File: config.mk
export PLATFORM = ihp-sg13g2
export DESIGN_NAME = mips_mc_ctrl
export DESIGN_NICKNAME = d
export VERILOG_FILES = /design/src/rtl/mips_mc_ctrl.sv
export SDC_FILE = /design/constraint.sdc
export NUM_CORES = 1
export LEC_CHECK = 0
export ABC_AREA = 1
export ABC_CLOCK_PERIOD_IN_PS = 2200
export BUFFER_PORTS_ARGS = -buffer_cell sg13g2_buf_2
export CAP_MARGIN = 0
export CORE_MARGIN = 25
export CORE_UTILIZATION = 35
export DETAILED_ROUTE_END_ITERATION = 8
export GPL_TIMING_DRIVEN = 0
export MAX_ROUTING_LAYER = Metal4
export PLACE_DENSITY = 0.67
export SKIP_LAST_GASP = 1
export SYNTH_ARGS = -nofsm -noshare
export SYNTH_HDL_FRONTEND = slang
export SYNTH_SLANG_ARGS = --single-unit
export TNS_END_PERCENT = 20
File: constraint.sdc
create_clock -name clk -period 2.2 [get_ports clk]
set_clock_uncertainty 0.2 [all_clocks]
set_input_delay 0.44 -clock clk [delete_from_list [all_inputs] [get_ports clk]]
set_output_delay 0.44 -clock clk [all_outputs]
set_load 0.01 [all_outputs]
File: src/rtl/mips_mc_ctrl.sv
// mips_mc_ctrl: multi-cycle MIPS control FSM.
// Steps each instruction through FETCH, DECODE, EXEC, MEM and WB, drives the
// shared-ALU datapath and a unified memory over a req/ready handshake.
// Unsupported encodings and memory stalls that last too long stop the
// controller in TRAP until reset. Retired instructions are counted in instret.
// Control outputs are combinational from state and the IR fields. While reset
// is held low they are forced to their reset values.
module mips_mc_ctrl #(
  parameter int CNT_W       = 32,
  parameter int MEM_TIMEOUT = 16
) (
  input  logic             clk,
  input  logic             reset,
  input  logic [5:0]       op,
  input  logic [5:0]       func,
  input  logic             zero,
  input  logic             mem_ready,
  output logic             pc_write,
  output logic             ir_write,
  output logic             reg_write,
  output logic [1:0]       reg_dst,
  output logic [1:0]       wb_sel,
  output logic             alu_src_a,
  output logic [1:0]       alu_src_b,
  output logic [3:0]       alu_ctr,
  output logic [1:0]       ext_ctr,
  output logic [1:0]       npc_sel,
  output logic             mem_req,
  output logic             mem_we,
  output logic             trap,
  output logic [1:0]       cause,
  output logic [CNT_W-1:0] instret
);

  localparam int TMO_W = $clog2(MEM_TIMEOUT + 1);

  typedef enum logic [2:0] {
    S_FETCH  = 3'd0,
    S_DECODE = 3'd1,
    S_EXEC   = 3'd2,
    S_MEM    = 3'd3,
    S_WB     = 3'd4,
    S_TRAP   = 3'd5
  } state_t;

  typedef enum logic [3:0] {
    C_ILL  = 4'd0,
    C_RALU = 4'd1,
    C_JR   = 4'd2,
    C_ORI  = 4'd3,
    C_LUI  = 4'd4,
    C_LW   = 4'd5,
    C_SW   = 4'd6,
    C_BEQ  = 4'd7,
    C_J    = 4'd8,
    C_JAL  = 4'd9
  } iclass_t;

  localparam logic [3:0] ALU_ADD  = 4'b0000;
  localparam logic [3:0] ALU_SUB  = 4'b0001;
  localparam logic [3:0] ALU_OR   = 4'b0010;
  localparam logic [3:0] ALU_AND  = 4'b0011;
  localparam logic [3:0] ALU_SLT  = 4'b0100;
  localparam logic [3:0] ALU_PASS = 4'b0101;

  localparam logic [1:0] CAUSE_ILL = 2'b01;
  localparam logic [1:0] CAUSE_TMO = 2'b10;

  // Classify the instruction held in IR. Anything not listed is illegal.
  function automatic iclass_t decode_class(input logic [5:0] o, input logic [5:0] f);
    iclass_t c;
    c = C_ILL;
    case (o)
      6'b000000: begin
        case (f)
          6'b100001, 6'b100011, 6'b100100,
          6'b100101, 6'b101010: c = C_RALU;
          6'b001000:            c = C_JR;
          default:              c = C_ILL;
        endcase
      end
      6'b001101: c = C_ORI;
      6'b001111: c = C_LUI;
      6'b100011: c = C_LW;
      6'b101011: c = C_SW;
      6'b000100: c = C_BEQ;
      6'b000010: c = C_J;
      6'b000011: c = C_JAL;
      default:   c = C_ILL;
    endcase
    return c;
  endfunction

  // ALU operation for the supported R-type ALU functions.
  function automatic logic [3:0] r_alu_op(input logic [5:0] f);
    logic [3:0] a;
    case (f)
      6'b100001: a = ALU_ADD;
      6'b100011: a = ALU_SUB;
      6'b100100: a = ALU_AND;
      6'b100101: a = ALU_OR;
      6'b101010: a = ALU_SLT;
      default:   a = ALU_ADD;
    endcase
    return a;
  endfunction

  state_t           state;
  state_t           next_state;
  iclass_t          iclass;
  logic [TMO_W-1:0] tmo_cnt;
  logic [1:0]       cause_reg;
  logic             retire;
  logic             set_ill;
  logic             set_tmo;
  logic             mem_wait;
  logic             tmo_last;
  logic             mem_entry;

  // IR is stable from DECODE onward, so the class can be decoded every cycle.
  assign iclass = decode_class(op, func);

  // A memory-facing state that is still waiting for its acknowledge.
  assign mem_wait  = ((state == S_FETCH) || (state == S_MEM)) && !mem_ready;
  // One more unacknowledged cycle reaches the timeout limit.
  assign tmo_last  = mem_wait && (tmo_cnt >= TMO_W'(MEM_TIMEOUT - 1));
  // Entering a memory-facing state restarts the wait budget.
  assign mem_entry = (next_state != state) &&
                     ((next_state == S_FETCH) || (next_state == S_MEM));

  assign cause = cause_reg;

  // State register.
  always_ff @(posedge clk or negedge reset) begin
    if (!reset) begin
      state <= S_FETCH;
    end else begin
      state <= next_state;
    end
  end

  // Next-state, retire and trap-cause selection.
  always_comb begin
    next_state = state;
    retire     = 1'b0;
    set_ill    = 1'b0;
    set_tmo    = 1'b0;
    case (state)
      S_FETCH: begin
        if (mem_ready) begin
          next_state = S_DECODE;
        end else if (tmo_last) begin
          next_state = S_TRAP;
          set_tmo    = 1'b1;
        end else begin
          next_state = S_FETCH;
        end
      end
      S_DECODE: begin
        if (iclass == C_ILL) begin
          next_state = S_TRAP;
          set_ill    = 1'b1;
        end else begin
          next_state = S_EXEC;
        end
      end
      S_EXEC: begin
        case (iclass)
          C_RALU, C_ORI, C_LUI: next_state = S_WB;
          C_LW, C_SW:           next_state = S_MEM;
          C_BEQ, C_J, C_JAL, C_JR: begin
            next_state = S_FETCH;
            retire     = 1'b1;
          end
          default: begin
            next_state = S_TRAP;
            set_ill    = 1'b1;
          end
        endcase
      end
      S_MEM: begin
        if (mem_ready) begin
          if (iclass == C_LW) begin
            next_state = S_WB;
          end else begin
            next_state = S_FETCH;
            retire     = 1'b1;
          end
        end else if (tmo_last) begin
          next_state = S_TRAP;
          set_tmo    = 1'b1;
        end else begin
          next_state = S_MEM;
        end
      end
      S_WB: begin
        next_state = S_FETCH;
        retire     = 1'b1;
      end
      S_TRAP: begin
        next_state = S_TRAP;
      end
      default: begin
        next_state = S_TRAP;
        set_ill    = 1'b1;
      end
    endcase
  end

  // Datapath control outputs for the current state.
  always_comb begin
    pc_write  = 1'b0;
    ir_write  = 1'b0;
    reg_write = 1'b0;
    reg_dst   = 2'b00;
    wb_sel    = 2'b00;
    alu_src_a = 1'b0;
    alu_src_b = 2'b00;
    alu_ctr   = ALU_ADD;
    ext_ctr   = 2'b00;
    npc_sel   = 2'b00;
    mem_req   = 1'b0;
    mem_we    = 1'b0;
    trap      = 1'b0;
    if (!reset) begin
      trap = 1'b0;
    end else begin
      case (state)
        S_FETCH: begin
          mem_req   = 1'b1;
          alu_src_b = 2'b01;
          if (mem_ready) begin
            ir_write = 1'b1;
            pc_write = 1'b1;
          end else begin
            ir_write = 1'b0;
            pc_write = 1'b0;
          end
        end
        S_DECODE: begin
          alu_src_b = 2'b11;
          ext_ctr   = 2'b01;
        end
        S_EXEC: begin
          case (iclass)
            C_RALU: begin
              alu_src_a = 1'b1;
              alu_ctr   = r_alu_op(func);
            end
            C_ORI: begin
              alu_src_b = 2'b10;
              alu_ctr   = ALU_OR;
            end
            C_LUI: begin
              alu_src_b = 2'b10;
              ext_ctr   = 2'b10;
              alu_ctr   = ALU_PASS;
            end
            C_LW, C_SW: begin
              alu_src_a = 1'b1;
              alu_src_b = 2'b10;
              ext_ctr   = 2'b01;
            end
            C_BEQ: begin
              alu_src_a = 1'b1;
              alu_ctr   = ALU_SUB;
              npc_sel   = 2'b01;
              pc_write  = zero;
            end
            C_J: begin
              npc_sel  = 2'b10;
              pc_write = 1'b1;
            end
            C_JAL: begin
              npc_sel   = 2'b10;
              pc_write  = 1'b1;
              reg_write = 1'b1;
              reg_dst   = 2'b10;
              wb_sel    = 2'b10;
            end
            C_JR: begin
              npc_sel  = 2'b11;
              pc_write = 1'b1;
            end
            default: begin
              pc_write = 1'b0;
            end
          endcase
        end
        S_MEM: begin
          mem_req = 1'b1;
          mem_we  = (iclass == C_SW);
        end
        S_WB: begin
          reg_write = 1'b1;
          case (iclass)
            C_RALU:  reg_dst = 2'b01;
            C_LW:    wb_sel  = 2'b01;
            default: reg_dst = 2'b00;
          endcase
        end
        S_TRAP: begin
          trap = 1'b1;
        end
        default: begin
          trap = 1'b0;
        end
      endcase
    end
  end

  // Memory wait counter: restarts on entry to FETCH/MEM or any acknowledge.
  always_ff @(posedge clk or negedge reset) begin
    if (!reset) begin
      tmo_cnt <= '0;
    end else if (mem_ready || mem_entry) begin
      tmo_cnt <= '0;
    end else if (mem_wait) begin
      tmo_cnt <= tmo_cnt + TMO_W'(1);
    end else begin
      tmo_cnt <= tmo_cnt;
    end
  end

  // Trap cause: captured on the cycle the controller halts, then held.
  always_ff @(posedge clk or negedge reset) begin
    if (!reset) begin
      cause_reg <= 2'b00;
    end else if (set_ill) begin
      cause_reg <= CAUSE_ILL;
    end else if (set_tmo) begin
      cause_reg <= CAUSE_TMO;
    end else begin
      cause_reg <= cause_reg;
    end
  end

  // Retired-instruction counter; wraps naturally at its width.
  always_ff @(posedge clk or negedge reset) begin
    if (!reset) begin
      instret <= '0;
    end else if (retire) begin
      instret <= instret + CNT_W'(1);
    end else begin
      instret <= instret;
    end
  end

endmodule

**After elaboration in Yosys (flattened, before gate mapping)**

Cells that the tools add are included.

- Logic and storage cells: 122
- Input port bits: 16
- Register bits: 42
- Output and inout bits: 55

- Muxes and demuxes: 62
- Add/sub/neg operators: 2
- Equal/unequal tests: 29
- Reduce and logical (&&, ||, !) cells: 24
- $lt $le $gt $ge: 1

Operator list:

| operator | count |
|---|---|
| equality test 6 bit, second input constant | 7 |
| adder 32 x 1 -> 32 bit, second input constant | 1 |
| case mux 4 bit (8 select lines) | 1 |
| two-way mux 1 bit | 25 |
| two-way mux 3 bit | 8 |
| case mux 3 bit (4 select lines) | 2 |
| two-way mux 2 bit | 10 |
| case mux 2 bit (2 select lines) | 5 |
| equality test 6 x 4 -> 1 bit, second input constant | 3 |
| equality test 4 x 3 -> 1 bit, second input constant | 4 |
| OR reduction 4 bit | 4 |
| case mux 3 bit (5 select lines) | 1 |
| equality test 6 x 2 -> 1 bit, second input constant | 2 |
| case mux 2 bit (3 select lines) | 2 |
| two-way mux 5 bit | 2 |
| equality test 3 x 2 -> 1 bit, second input constant | 3 |
| case mux 3 bit (3 select lines) | 1 |
| OR reduction 9 bit | 1 |
| equality test 4 x 2 -> 1 bit, second input constant | 2 |
| equality test 4 bit, second input constant | 2 |
| equality test 3 bit, second input constant | 2 |
| equality test 6 x 3 -> 1 bit, second input constant | 1 |
| zero test 3 bit | 2 |
| zero test 6 bit | 1 |
| 15 further kinds | 26 |

**Longest topological paths before layout**

Gate-level depths: netlist of the first run.

- Word-level depth: 13
- Mapped depth: 15
- Gate-level depth less buffers: 15

**Least setup slack after synthesis of the first run**

Ideal clock, no wire load.

- Path kind: input to register
- From: in op[4]
- To: reg instret[29]
- Stages: 13
- Data required time: 1.881 ns
- Data arrival time: 1.766 ns
- Buffers on the path: 0
- Setup time: 0.119 ns
- Slack: 0.115 ns
- Path through: nor2_2 nand3_1 nor2b_2 nand2_2 nand3_1 nand2_2 nand2_2 nand4_1 nor3_2 nand3_1 nor3_2 nand3_1 nand2_1

- Longest elaborated chain between the ends: 6
- Elaborated cells on any way between the ends: 19
- Classes of those cells: 12 x eq/ne; 5 x mux; 2 x reduce/logical

Ends and longest elaborated chain:

| what | RTL line | source |
|---|---|---|
| from (decl) | 14 | `input logic [5:0] op,` |
| equality test 6 x 2 -> 1 bit, or another cell as far along | 73 | `case (o)` |
| case mux 4 bit (8 select lines) (*) | 73 |  |
| equality test 4 x 3 -> 1 bit, or another cell as far along | 168 | `case (iclass)` |
| OR reduction 4 bit or two-way mux 1 bit (tied branches) | 168, 183 |  |
| two-way mux 1 bit (on tied branches) | 168, 182 |  |
| case mux 1 bit (3 select lines) (*) | 148 | `case (state)` |
| to (signal assigned) | 343 | `instret <= instret + CNT_W'(1);` |
| to (signal assigned) | 345 | `instret <= instret;` |
| to (decl) | 32 | `output logic [CNT_W-1:0] instret` |

Mark *: on every way between the ends. The rest lies on a longest branch, timed or not.
A chain may end at the register's enable or synchronous reset.

**Final worst setup path of the first run**

- From: in func[2]
- To: reg instret[9]

- Longest elaborated chain between the ends: 8
- Elaborated cells on any way between the ends: 19
- Classes of those cells: 11 x eq/ne; 6 x mux; 2 x reduce/logical

Ends and longest elaborated chain:

| what | RTL line | source |
|---|---|---|
| from (decl) | 15 | `input logic [5:0] func,` |
| equality test 6 bit | 75 | `case (f)` |
| OR reduction 5 bit | 75 |  |
| case mux 2 bit (2 select lines) (*) | 75 |  |
| case mux 4 bit (8 select lines) (*) | 73 |  |
| equality test 4 x 3 -> 1 bit, or another cell as far along | 168 |  |
| OR reduction 4 bit or two-way mux 1 bit (tied branches) | 168, 183 |  |
| two-way mux 1 bit (on tied branches) | 168, 182 |  |
| case mux 1 bit (3 select lines) (*) | 148 |  |

Marks and branches as above.

==> results.sh, run 1 <==
export IMPL_finalPower_uw=1930
export IMPL_instances_no_fill=400
export IMPL_hpwl_um=7650
export IMPL_fin_ws_ns=0.110
export IMPL_final_antenna_net_count=0
export IMPL_ios=71
export IMPL_finalSetupViolCount=0
export IMPL_ff2ff_path_depth=14
export IMPL_hold_end="instret[31]$_DFFE_PN0P_"
export IMPL_status="finished clean"
export IMPL_via_count=2218
export IMPL_drc_errors=0
export IMPL_tightest_slew_ns=0.327
export IMPL_dieArea_um2=25600
export IMPL_finalCriticalPeriod_ns=2.09
export IMPL_place_gp_congestion=0.610
export IMPL_ys_ff_latch=42
export IMPL_largest_register_ffs=32
export IMPL_syn_nets=316
export IMPL_reg2reg_from="state[1]$_DFF_PN0_"
export IMPL_worstSetupPathType="primary input to flip-flop"
export IMPL_wl_per_cell_um=23.1
export IMPL_grt_pass1_vias=2281
export IMPL_grt_pass1_wl_um=14500
export IMPL_regMostFlops="instret"
export IMPL_grt_max_degree=9
export IMPL_syn_avg_cell_area_um2=14.1
export IMPL_clock_latency_ns=0.22
export IMPL_p_leak_uw=0.419
export IMPL_grt_overflow=0
export IMPL_grt_util_all_layers_pct=6.87
export IMPL_drt_first_iter_violations=84
export IMPL_cp_start_kind="primary input"
export IMPL_cts_buffer_depth=2
export IMPL_worstHoldPathType="flip-flop to flip-flop"
export IMPL_cp_end_kind="flip-flop"
export IMPL_tap_cells=0
export IMPL_hold_depth=1
export IMPL_synthesis_instances=300
export IMPL_cts_htree_levels=3
export IMPL_cts_hold_buf=0
export IMPL_die_h_um=160
export IMPL_drv_cap=0
export IMPL_rsz0062_at_grt="true"
export IMPL_power_density_nw_per_um2=371
export IMPL_cp_max_fo=8
export IMPL_ys_seq_area_share_pct=48.5
export IMPL_largestRegisters="instret x32, tmo_cnt x5, state x3"
export IMPL_required_ns=2.10
export IMPL_drv_fanout=0
export IMPL_io_buffers=69
export IMPL_place_inst=378
export IMPL_preCtsSetupSlack_ns=-0.454
export IMPL_clock_fmax_ghz=0.478
export IMPL_coreArea_um2=11600
export IMPL_synth_top_area_cell="dfrbpq_1"
export IMPL_irDropWorstVdd_uv=3740
export IMPL_rrSetupSlack_ns=0.17
export IMPL_max_slew_margin_pct=87.0
export IMPL_holdWs_ns=0.0813
export IMPL_finalHoldViolCount=0
export IMPL_cts_buffers=9
export IMPL_arrival_ns=1.99
export IMPL_reg2reg_to="instret[9]$_DFFE_PN0P_"
export IMPL_avgViaCountPerCell=5.55
export IMPL_synthTopCellsByArea="dfrbpq_1 48%, inv_1 7.2%, nor2_1 6.3%, nand2_1 6.0%, xnor2_1 5.5%"
export IMPL_n_antenna_cell=0
export IMPL_routed_wl_um=9260
export IMPL_nNetsFinal=412
export IMPL_yosysWarnings=1
export IMPL_wl_metal4_um=140
export IMPL_final_setup_tns_ns=0
export IMPL_start_util_pct=36.6
export IMPL_yosysMostFrequentCell="inv_1"
export IMPL_first_pass_iters=4
export IMPL_route_metal3_wl_um=3550
export IMPL_cts_sinks=42
export IMPL_clkSlewWorstSetupHoldPaths_ns=0.04
export IMPL_metal2_length_um=5560
export IMPL_min_from="instret[31]$_DFFE_PN0P_"
export IMPL_syn2layout_area_growth_pct=22.6
export IMPL_synth_top_area_share_pct=48.5
export IMPL_rows=28
export IMPL_drive_gt1_share_pct=24.8
export IMPL_cts_tree="done"
export IMPL_fp_dieW_um=160
export IMPL_syn_area_um2=4240
export IMPL_synthTopCellsByCount="56 x inv_1, 42 x dfrbpq_1, 37 x nor2_1"
export IMPL_synth_ff_type="dfrbpq_1"
export IMPL_fillerInstances=720
export IMPL_ys_types=24
export IMPL_root_buffer="buf_4"
export IMPL_period_share_pct=95.0
export IMPL_maxSlewViolCount=0
export IMPL_antenna_found_initial=0
[worst max-delay path, cell delays in order]
cell and delay, ns:
buf_2 0.07, inv_1 0.05, nand2_1 0.07, nor3_1 0.14, nand2_2 0.09, nand3_1 0.06
nand2_2 0.06, nand2_2 0.05, buf_2 0.13, nand4_1 0.20, nor2b_2 0.12, nand2_2 0.09
nor3_2 0.12, nand2_1 0.11, nor2_1 0.09, xnor2_1 0.10
[per-layer routing]
layer	share of wire, %	track usage, %
Metal5	0	-
Metal3	38	7.22
Metal4	1.5	0
Metal2	60	13.3
[cell families after synthesis]
group / count (synthesis) / synth area share, %
XOR/XNOR: 21 / 7.18
other: 1 / 0.171
buffers and inverters: 59 / 7.70
flip-flops: 42 / 48.5
AO/OA/AOI/OAI: 33 / 7.35
AND/OR/NAND/NOR: 144 / 29.1
[cell type report]
type	instances	area [um^2]	share of cell area, %
Clock inverter	6	32.7	0.628
Tie cell	1	7.26	0.139
Sequential cell	42	2060	39.5
Timing Repair Buffer	85	753	14.5
Multi-Input combinational cell	198	1890	36.4
Clock buffer	9	131	2.51
Buffer	2	14.5	0.279
Inverter	57	316	6.07
[cell usage in the layout, fill, tap and decap left out, types with 2 or more instances in the layout]
cell      count
nor3_2        6
xor2_1        5
nand2_1      34
buf_2        71
nor4_1        6
o21ai_1       7
nor2_1       36
nor3_1       12
nand4_1      10
nor2b_2       2
nand3_1      18
dfrbpq_1     42
inv_2         3
inv_1        60
a21o_1        3
nor2b_1       9
nand2_2       4
buf_4        10
nor2_2        2
a21oi_1      22
xnor2_1      16
buf_1        15
nand2b_1      4
[where the power goes]
| part | internal, uW | switching, uW | total, uW |
|---|---|---|---|
| clock | 158 | 166 | 324 |
| sequential | 1140 | 67.4 | 1210 |
| combinational | 165 | 233 | 398 |
| total | 1460 | 466 | 1930 |
[per-stage QoR]
step	instance area [um^2]	utilization, %
2_1_floorplan	4240	-
4_1_cts	5140	44.4
6_report	5200	44.9
3_3_place_gp	4870	42.0
5_1_grt	5200	44.9
3_5_place_dp	4940	42.6
[worst max-delay path by stage]
stage,from,to,slack [ns],cells past startpoint
floorplan,op[4],instret[29]$_DFFE_PN0P_,0.12,13
finish,func[2],instret[9]$_DFFE_PN0P_,0.11,16
CTS,op[4],instret[9]$_DFFE_PN0P_,0.03,16
detailed placement,op[4],instret[29]$_DFFE_PN0P_,-0.45,15
global route,state[1]$_DFF_PN0_,instret[9]$_DFFE_PN0P_,-0.02,14
global placement,reset,pc_write,-0.38,8
[repair_timing]
action	CTS	global route
pin swaps	3	2
endpoints found under the hold margin	0	0
gates resized for setup	4	7
setup buffers	3	4
endpoints found under the setup margin	21	15
(Power assumes the default switching activity.)
==> inputs of run 2 (changes only) <==
CORE_UTILIZATION = 53   (was 35)
PLACE_DENSITY = 0.91   (was 0.67)
==> run 2 against run 1 <==
Net effect:
- utilization grew 23 points
- highest routed layer unchanged
- total power grew 0.43%
- wire length grew 1.7%
- flip-flop and latch count is the same
- critical path type is now primary input to output port
- global-route usage grew 2.2 points
- sequential power is essentially flat
- sequential share of layout area shrank 0.21 points
- maximum frequency shrank 2.1%
- register-to-register slack is essentially flat
- critical path depth shrank 7
==> results.sh, run 2 (synthesized netlist as in run 1, its figures left out) <==
export IMPL_cp_num_buf_inv=6
export IMPL_grt_max_degree=9
export IMPL_hold_depth=1
export IMPL_clkSlewWorstSetupHoldPaths_ns=0.04
export IMPL_hold_end="instret[31]$_DFFE_PN0P_"
export IMPL_maxSlewViolCount=0
export IMPL_drt_first_iter_violations=133
export IMPL_fp_dieW_um=139
export IMPL_final_common_cell="buf_2"
export IMPL_coreArea_um2=7720
export IMPL_die_h_um=139
export IMPL_cts_hold_buf=0
export IMPL_reg2reg_to="instret[9]$_DFFE_PN0P_"
export IMPL_place_inst=378
export IMPL_root_buffer="buf_4"
export IMPL_irDropWorstVdd_uv=4430
export IMPL_grt_overflow=0
export IMPL_fin_ws_ns=0.0654
export IMPL_cp_slowest_cell="buf_2"
export IMPL_hpwl_um=7690
export IMPL_tap_cells=0
export IMPL_fillerInstances=390
export IMPL_avgViaCountPerCell=5.59
export IMPL_worstHoldPathType="flip-flop to flip-flop"
export IMPL_start_util_pct=55.0
export IMPL_finalCriticalPeriod_ns=2.13
export IMPL_cts_sinks=42
export IMPL_first_pass_iters=4
export IMPL_cpPeakStageDelay_ns=0.17
export IMPL_drv_cap=0
export IMPL_wl_per_cell_um=23.2
export IMPL_path_cells="buf_2 -> buf_1 -> buf_2 -> inv_1 -> nor2_2 -> buf_1 -> nand2_1 -> o21ai_1 -> buf_2"
export IMPL_cts_buffer_depth=2
export IMPL_regArea_um2=2060
export IMPL_instances_no_fill=405
export IMPL_rsz0062_at_grt="true"
export IMPL_reg2reg_from="state[1]$_DFF_PN0_"
export IMPL_drv_fanout=0
export IMPL_n_antenna_cell=0
export IMPL_required_ns=1.56
export IMPL_rows=23
export IMPL_clock_fmax_ghz=0.468
export IMPL_drc_errors=0
export IMPL_via_count=2265
export IMPL_arrival_ns=1.49
export IMPL_largest_register_ffs=32
export IMPL_crit_family="buffers and inverters"
export IMPL_multi_input_area_um2=1890
export IMPL_cts_buffers=9
export IMPL_layout_common_cells="71 x buf_2, 61 x inv_1, 42 x dfrbpq_1"
export IMPL_metal2_length_um=5690
export IMPL_drive_gt1_share_pct=24.0
export IMPL_route_metal3_wl_um=3430
export IMPL_ios=71
export IMPL_routed_wl_um=9420
export IMPL_min_from="instret[31]$_DFFE_PN0P_"
export IMPL_dieArea_um2=19500
export IMPL_regMostFlops="instret"
export IMPL_cts_tree="done"
export IMPL_finalSetupViolCount=0
export IMPL_period_share_pct=97.0
export IMPL_clock_latency_ns=0.23
export IMPL_cts_htree_levels=3
export IMPL_cp_start_kind="primary input"
export IMPL_worstSetupPathType="primary input to output port"
export IMPL_cp_end_kind="output port"
export IMPL_power_density_nw_per_um2=371
export IMPL_syn2layout_area_growth_pct=23.3
export IMPL_ff2ff_path_depth=14
export IMPL_rrSetupSlack_ns=0.16
export IMPL_status="finished clean"
export IMPL_holdWs_ns=0.0808
export IMPL_finalHoldViolCount=0
export IMPL_grt_util_all_layers_pct=9.02
export IMPL_place_gp_congestion=0.617
export IMPL_nNetsFinal=417
export IMPL_wl_metal4_um=295
export IMPL_largestRegisters="instret x32, tmo_cnt x5, state x3"
export IMPL_preCtsSetupSlack_ns=-0.437
export IMPL_tightest_slew_ns=0.335
export IMPL_final_antenna_net_count=0
export IMPL_cp_max_fo=8
export IMPL_grt_pass1_wl_um=14200
export IMPL_max_slew_margin_pct=86.7
export IMPL_p_leak_uw=0.182
export IMPL_antenna_found_initial=0
export IMPL_grt_pass1_vias=2253
export IMPL_io_buffers=69
export IMPL_crit_top_cell="buf_2"
==> run 2: changes by cell type in the layout (fill, tap and decap cells not counted) <==
| cell | change |
|---|---|
| inv_2 | -1 |
| nor3_2 | -1 |
| inv_1 | +1 |
| nor3_1 | +1 |
| buf_1 | +5 |
==> run 2: metal layers <==
metal / vias up / part of all wire, % / GRT usage, %
Metal5: - / 0 / -
Metal4: 0 / 3.1 / 0
Metal3: 56 / 36 / 8.45
Metal2: 1011 / 60 / 18.8
Metal1: 1198 / - / -
==> run 2: how the worst max path moves through the flow <==
| stage | from | endpoint | slack [ns] | depth (start not counted) |
|---|---|---|---|---|
| final | reset | alu_ctr[2] | 0.07 | 9 |
| after global routing | op[4] | instret[9]$_DFFE_PN0P_ | -0.06 | 16 |
| after CTS | op[4] | instret[9]$_DFFE_PN0P_ | -0.08 | 16 |
| after detailed placement | op[4] | instret[29]$_DFFE_PN0P_ | -0.44 | 15 |
| after global placement | reset | pc_write | -0.34 | 8 |
| after floorplan | op[4] | instret[29]$_DFFE_PN0P_ | 0.12 | 13 |
==> run 2: what timing repair did <==
item / CTS / global route
setup buffers: 4 / 8
resized for setup: 3 / 6
pin swaps: 3 / 4
endpoints found under the setup margin: 22 / 17
gates cloned: 0 / 0
==> run 2: power breakdown <==
part,internal (uW),total (uW),switching (uW)
logic,167,401,234
registers,1140,1210,67.2
clock network,158,330,172
total,1470,1940,472
==> run 2: area by class of cell <==
class / instances / share of cell area [%]
plain buffers: 2 / 0.277
clock buffers: 9 / 2.50
clock inverters: 6 / 0.624
inverters: 57 / 6.00
multi-input cells: 198 / 36.0
flip-flops and latches: 42 / 39.3
tie cells: 1 / 0.139
repair buffers: 90 / 15.1
==> run 2: stage by stage <==
| stage | setup TNS [ns] | instance area (um^2) | total power (uW) | utilization [%] |
|---|---|---|---|---|
| 6_report | 0 | 5230 | 1940 | 67.8 |
| 5_1_grt | -0.152 | 5230 | 2030 | 67.8 |
| 4_1_cts | -0.0829 | 5150 | 1930 | 66.7 |
| 3_5_place_dp | -5.03 | 4940 | 1600 | 63.9 |
| 3_3_place_gp | -4.41 | 4870 | 1580 | 63.1 |
| 2_1_floorplan | 0 | 4240 | 1440 | - |
==> inputs of run 3 (changes only) <==
ABC_CLOCK_PERIOD_IN_PS = 2000   (was 2200)
clock period = 2 ns   (was 2.2 ns; I/O delays follow)
==> run 3 against run 2 <==
Net effect:
- count of clock-buffer cells in the layout unchanged
- sequential share of layout area decreased by 1.5 points
- setup slack got worse by 0.034 ns
- global-route usage increased by 0.21 points
- critical endpoint is now instret[9]$_DFFE_PN0P_
- largest power group unchanged
==> results.sh, run 3 (synthesized netlist as in run 1, its figures left out) <==
export IMPL_clkSlewWorstSetupHoldPaths_ns=0.04
export IMPL_dieArea_um2=19500
export IMPL_cp_start_kind="primary input"
export IMPL_maxSlewViolCount=0
export IMPL_worstSetupPathType="primary input to flip-flop"
export IMPL_nNetsFinal=429
export IMPL_dpl_cell_area_um2=4940
export IMPL_status="finished clean"
export IMPL_place_gp_congestion=0.618
export IMPL_final_common_cell="buf_2"
export IMPL_grt_pass1_wl_um=14700
export IMPL_via_count=2366
export IMPL_n_antenna_cell=0
export IMPL_grt_max_degree=9
export IMPL_irDropWorstVdd_uv=3980
export IMPL_hpwl_um=7710
export IMPL_highest_layer="Metal4"
export IMPL_tightest_slew_ns=0.291
export IMPL_io_buffers=69
export IMPL_fin_ws_ns=0.0310
export IMPL_required_ns=1.90
export IMPL_avgViaCountPerCell=5.67
export IMPL_coreArea_um2=7720
export IMPL_cts_buffer_depth=2
export IMPL_drv_cap=0
export IMPL_drc_errors=0
export IMPL_syn2layout_area_growth_pct=28.2
export IMPL_rrSetupSlack_ns=0.12
export IMPL_cts_htree_levels=3
export IMPL_finalHoldViolCount=0
export IMPL_grt_overflow=0
export IMPL_drv_fanout=0
export IMPL_largestRegisters="instret x32, tmo_cnt x5, state x3"
export IMPL_hold_depth=1
export IMPL_tap_cells=0
export IMPL_finalCriticalPeriod_ns=1.97
export IMPL_cp_max_fo=8
export IMPL_finalSetupViolCount=0
export IMPL_drive_gt1_share_pct=25.7
export IMPL_period_share_pct=98.5
export IMPL_power_density_nw_per_um2=399
export IMPL_grt_pass1_vias=2306
export IMPL_hold_end="instret[31]$_DFFE_PN0P_"
export IMPL_clock_latency_ns=0.23
export IMPL_metal2_length_um=5830
export IMPL_start_util_pct=55.0
export IMPL_die_h_um=139
export IMPL_rows=23
export IMPL_finalInstanceArea_um2=5440
export IMPL_routed_wl_um=9840
export IMPL_final_antenna_net_count=0
export IMPL_cts_buffers=9
export IMPL_preCtsSetupSlack_ns=-0.618
export IMPL_route_metal3_wl_um=3470
export IMPL_cts_tree="done"
export IMPL_grt_util_all_layers_pct=9.23
export IMPL_cp_end_kind="flip-flop"
export IMPL_rsz0062_at_grt="true"
export IMPL_min_from="instret[31]$_DFFE_PN0P_"
export IMPL_largest_register_ffs=32
export IMPL_regMostFlops="instret"
export IMPL_antenna_found_initial=0
export IMPL_arrival_ns=1.87
export IMPL_reg2reg_to="instret[9]$_DFFE_PN0P_"
export IMPL_worstHoldPathType="flip-flop to flip-flop"
export IMPL_root_buffer="buf_4"
export IMPL_reg2reg_from="state[1]$_DFF_PN0_"
export IMPL_max_slew_margin_pct=88.4
export IMPL_ios=71
export IMPL_clock_fmax_ghz=0.508
export IMPL_wl_per_cell_um=23.6
export IMPL_wl_metal4_um=537
export IMPL_p_leak_uw=0.174
export IMPL_layout_common_cells="68 x buf_2, 60 x inv_1, 41 x dfrbpq_1"
export IMPL_cts_sinks=42
export IMPL_first_pass_iters=4
export IMPL_drt_first_iter_violations=211
export IMPL_ff2ff_path_depth=14
export IMPL_fp_dieW_um=139
run 3: cell types whose count changed in the layout (fill, tap and decap cells not counted), moves of 2 or more:
cell,change
nor3_1,-3
buf_2,-3
buf_8,+3
nand2_2,+3
nor2_2,+2
nor2_1,-2
buf_1,+11
nor3_2,+3
nand2_1,-3
run 3: area by class of cell:
type / instances / area [um^2]
clock inverters: 6 / 32.7
multi-input cells: 198 / 1920
inverters: 57 / 316
plain buffers: 2 / 14.5
tie cells: 1 / 7.26
fillers: 372 / 2280
clock buffers: 9 / 131
repair buffers: 102 / 958
flip-flops and latches: 42 / 2060
run 3: what timing repair did:
action	in CTS	in global routing
setup endpoints to repair	27	29
setup buffers	12	12
hold buffers	0	0
gates resized for setup	7	18
pin swaps	5	8
run 3: how the worst max path moves through the flow:
stage               slack (ns)  startpoint  depth (start not counted)                       to
floorplan                -0.04       op[4]                         13  instret[29]$_DFFE_PN0P_
global placement         -0.47       reset                          8                 pc_write
detailed placement       -0.62       op[4]                         16  instret[29]$_DFFE_PN0P_
CTS                      -0.04       op[4]                         15   instret[9]$_DFFE_PN0P_
global route             -0.08       op[5]                         16   instret[9]$_DFFE_PN0P_
finish                    0.03       op[5]                         15   instret[9]$_DFFE_PN0P_
run 3: layer usage:
metal / up-vias / global-route usage (%)
Metal3: 89 / 8.69
Metal4: 0 / 0
Metal2: 1057 / 19.2
Metal1: 1220 / -
Metal5: - / -
run 3: stage by stage:
stage	power (uW)	instances	utilization, %	hold slack, ns	TNS [ns]
after floorplan	1580	300	-	0.0856	-0.149
after global placement	1740	369	63.1	0.0697	-7.94
after detailed placement	1770	378	63.9	0.0721	-10.04
after CTS	2130	405	67.7	0.0833	-0.0707
after global routing	2280	417	70.5	0.0962	-0.267
final	2170	417	70.5	0.0817	0
run 3: worst max-delay path, stage by stage:
cell	delay [ns]
buf_16	0.06
nor2_2	0.08
nand3_1	0.13
nand2b_2	0.16
nand3_1	0.06
nand2_2	0.06
nand2_2	0.05
buf_8	0.08
nand4_1	0.12
nor2b_1	0.12
nand2_2	0.10
nor3_2	0.16
nand2_2	0.09
nor2_2	0.08
xnor2_1	0.10
run 3: power breakdown:
group	internal (uW)	switching [uW]	total, uW
Combinational	210	270	480
Clock	174	188	363
Sequential	1250	72.8	1330
Total	1640	531	2170
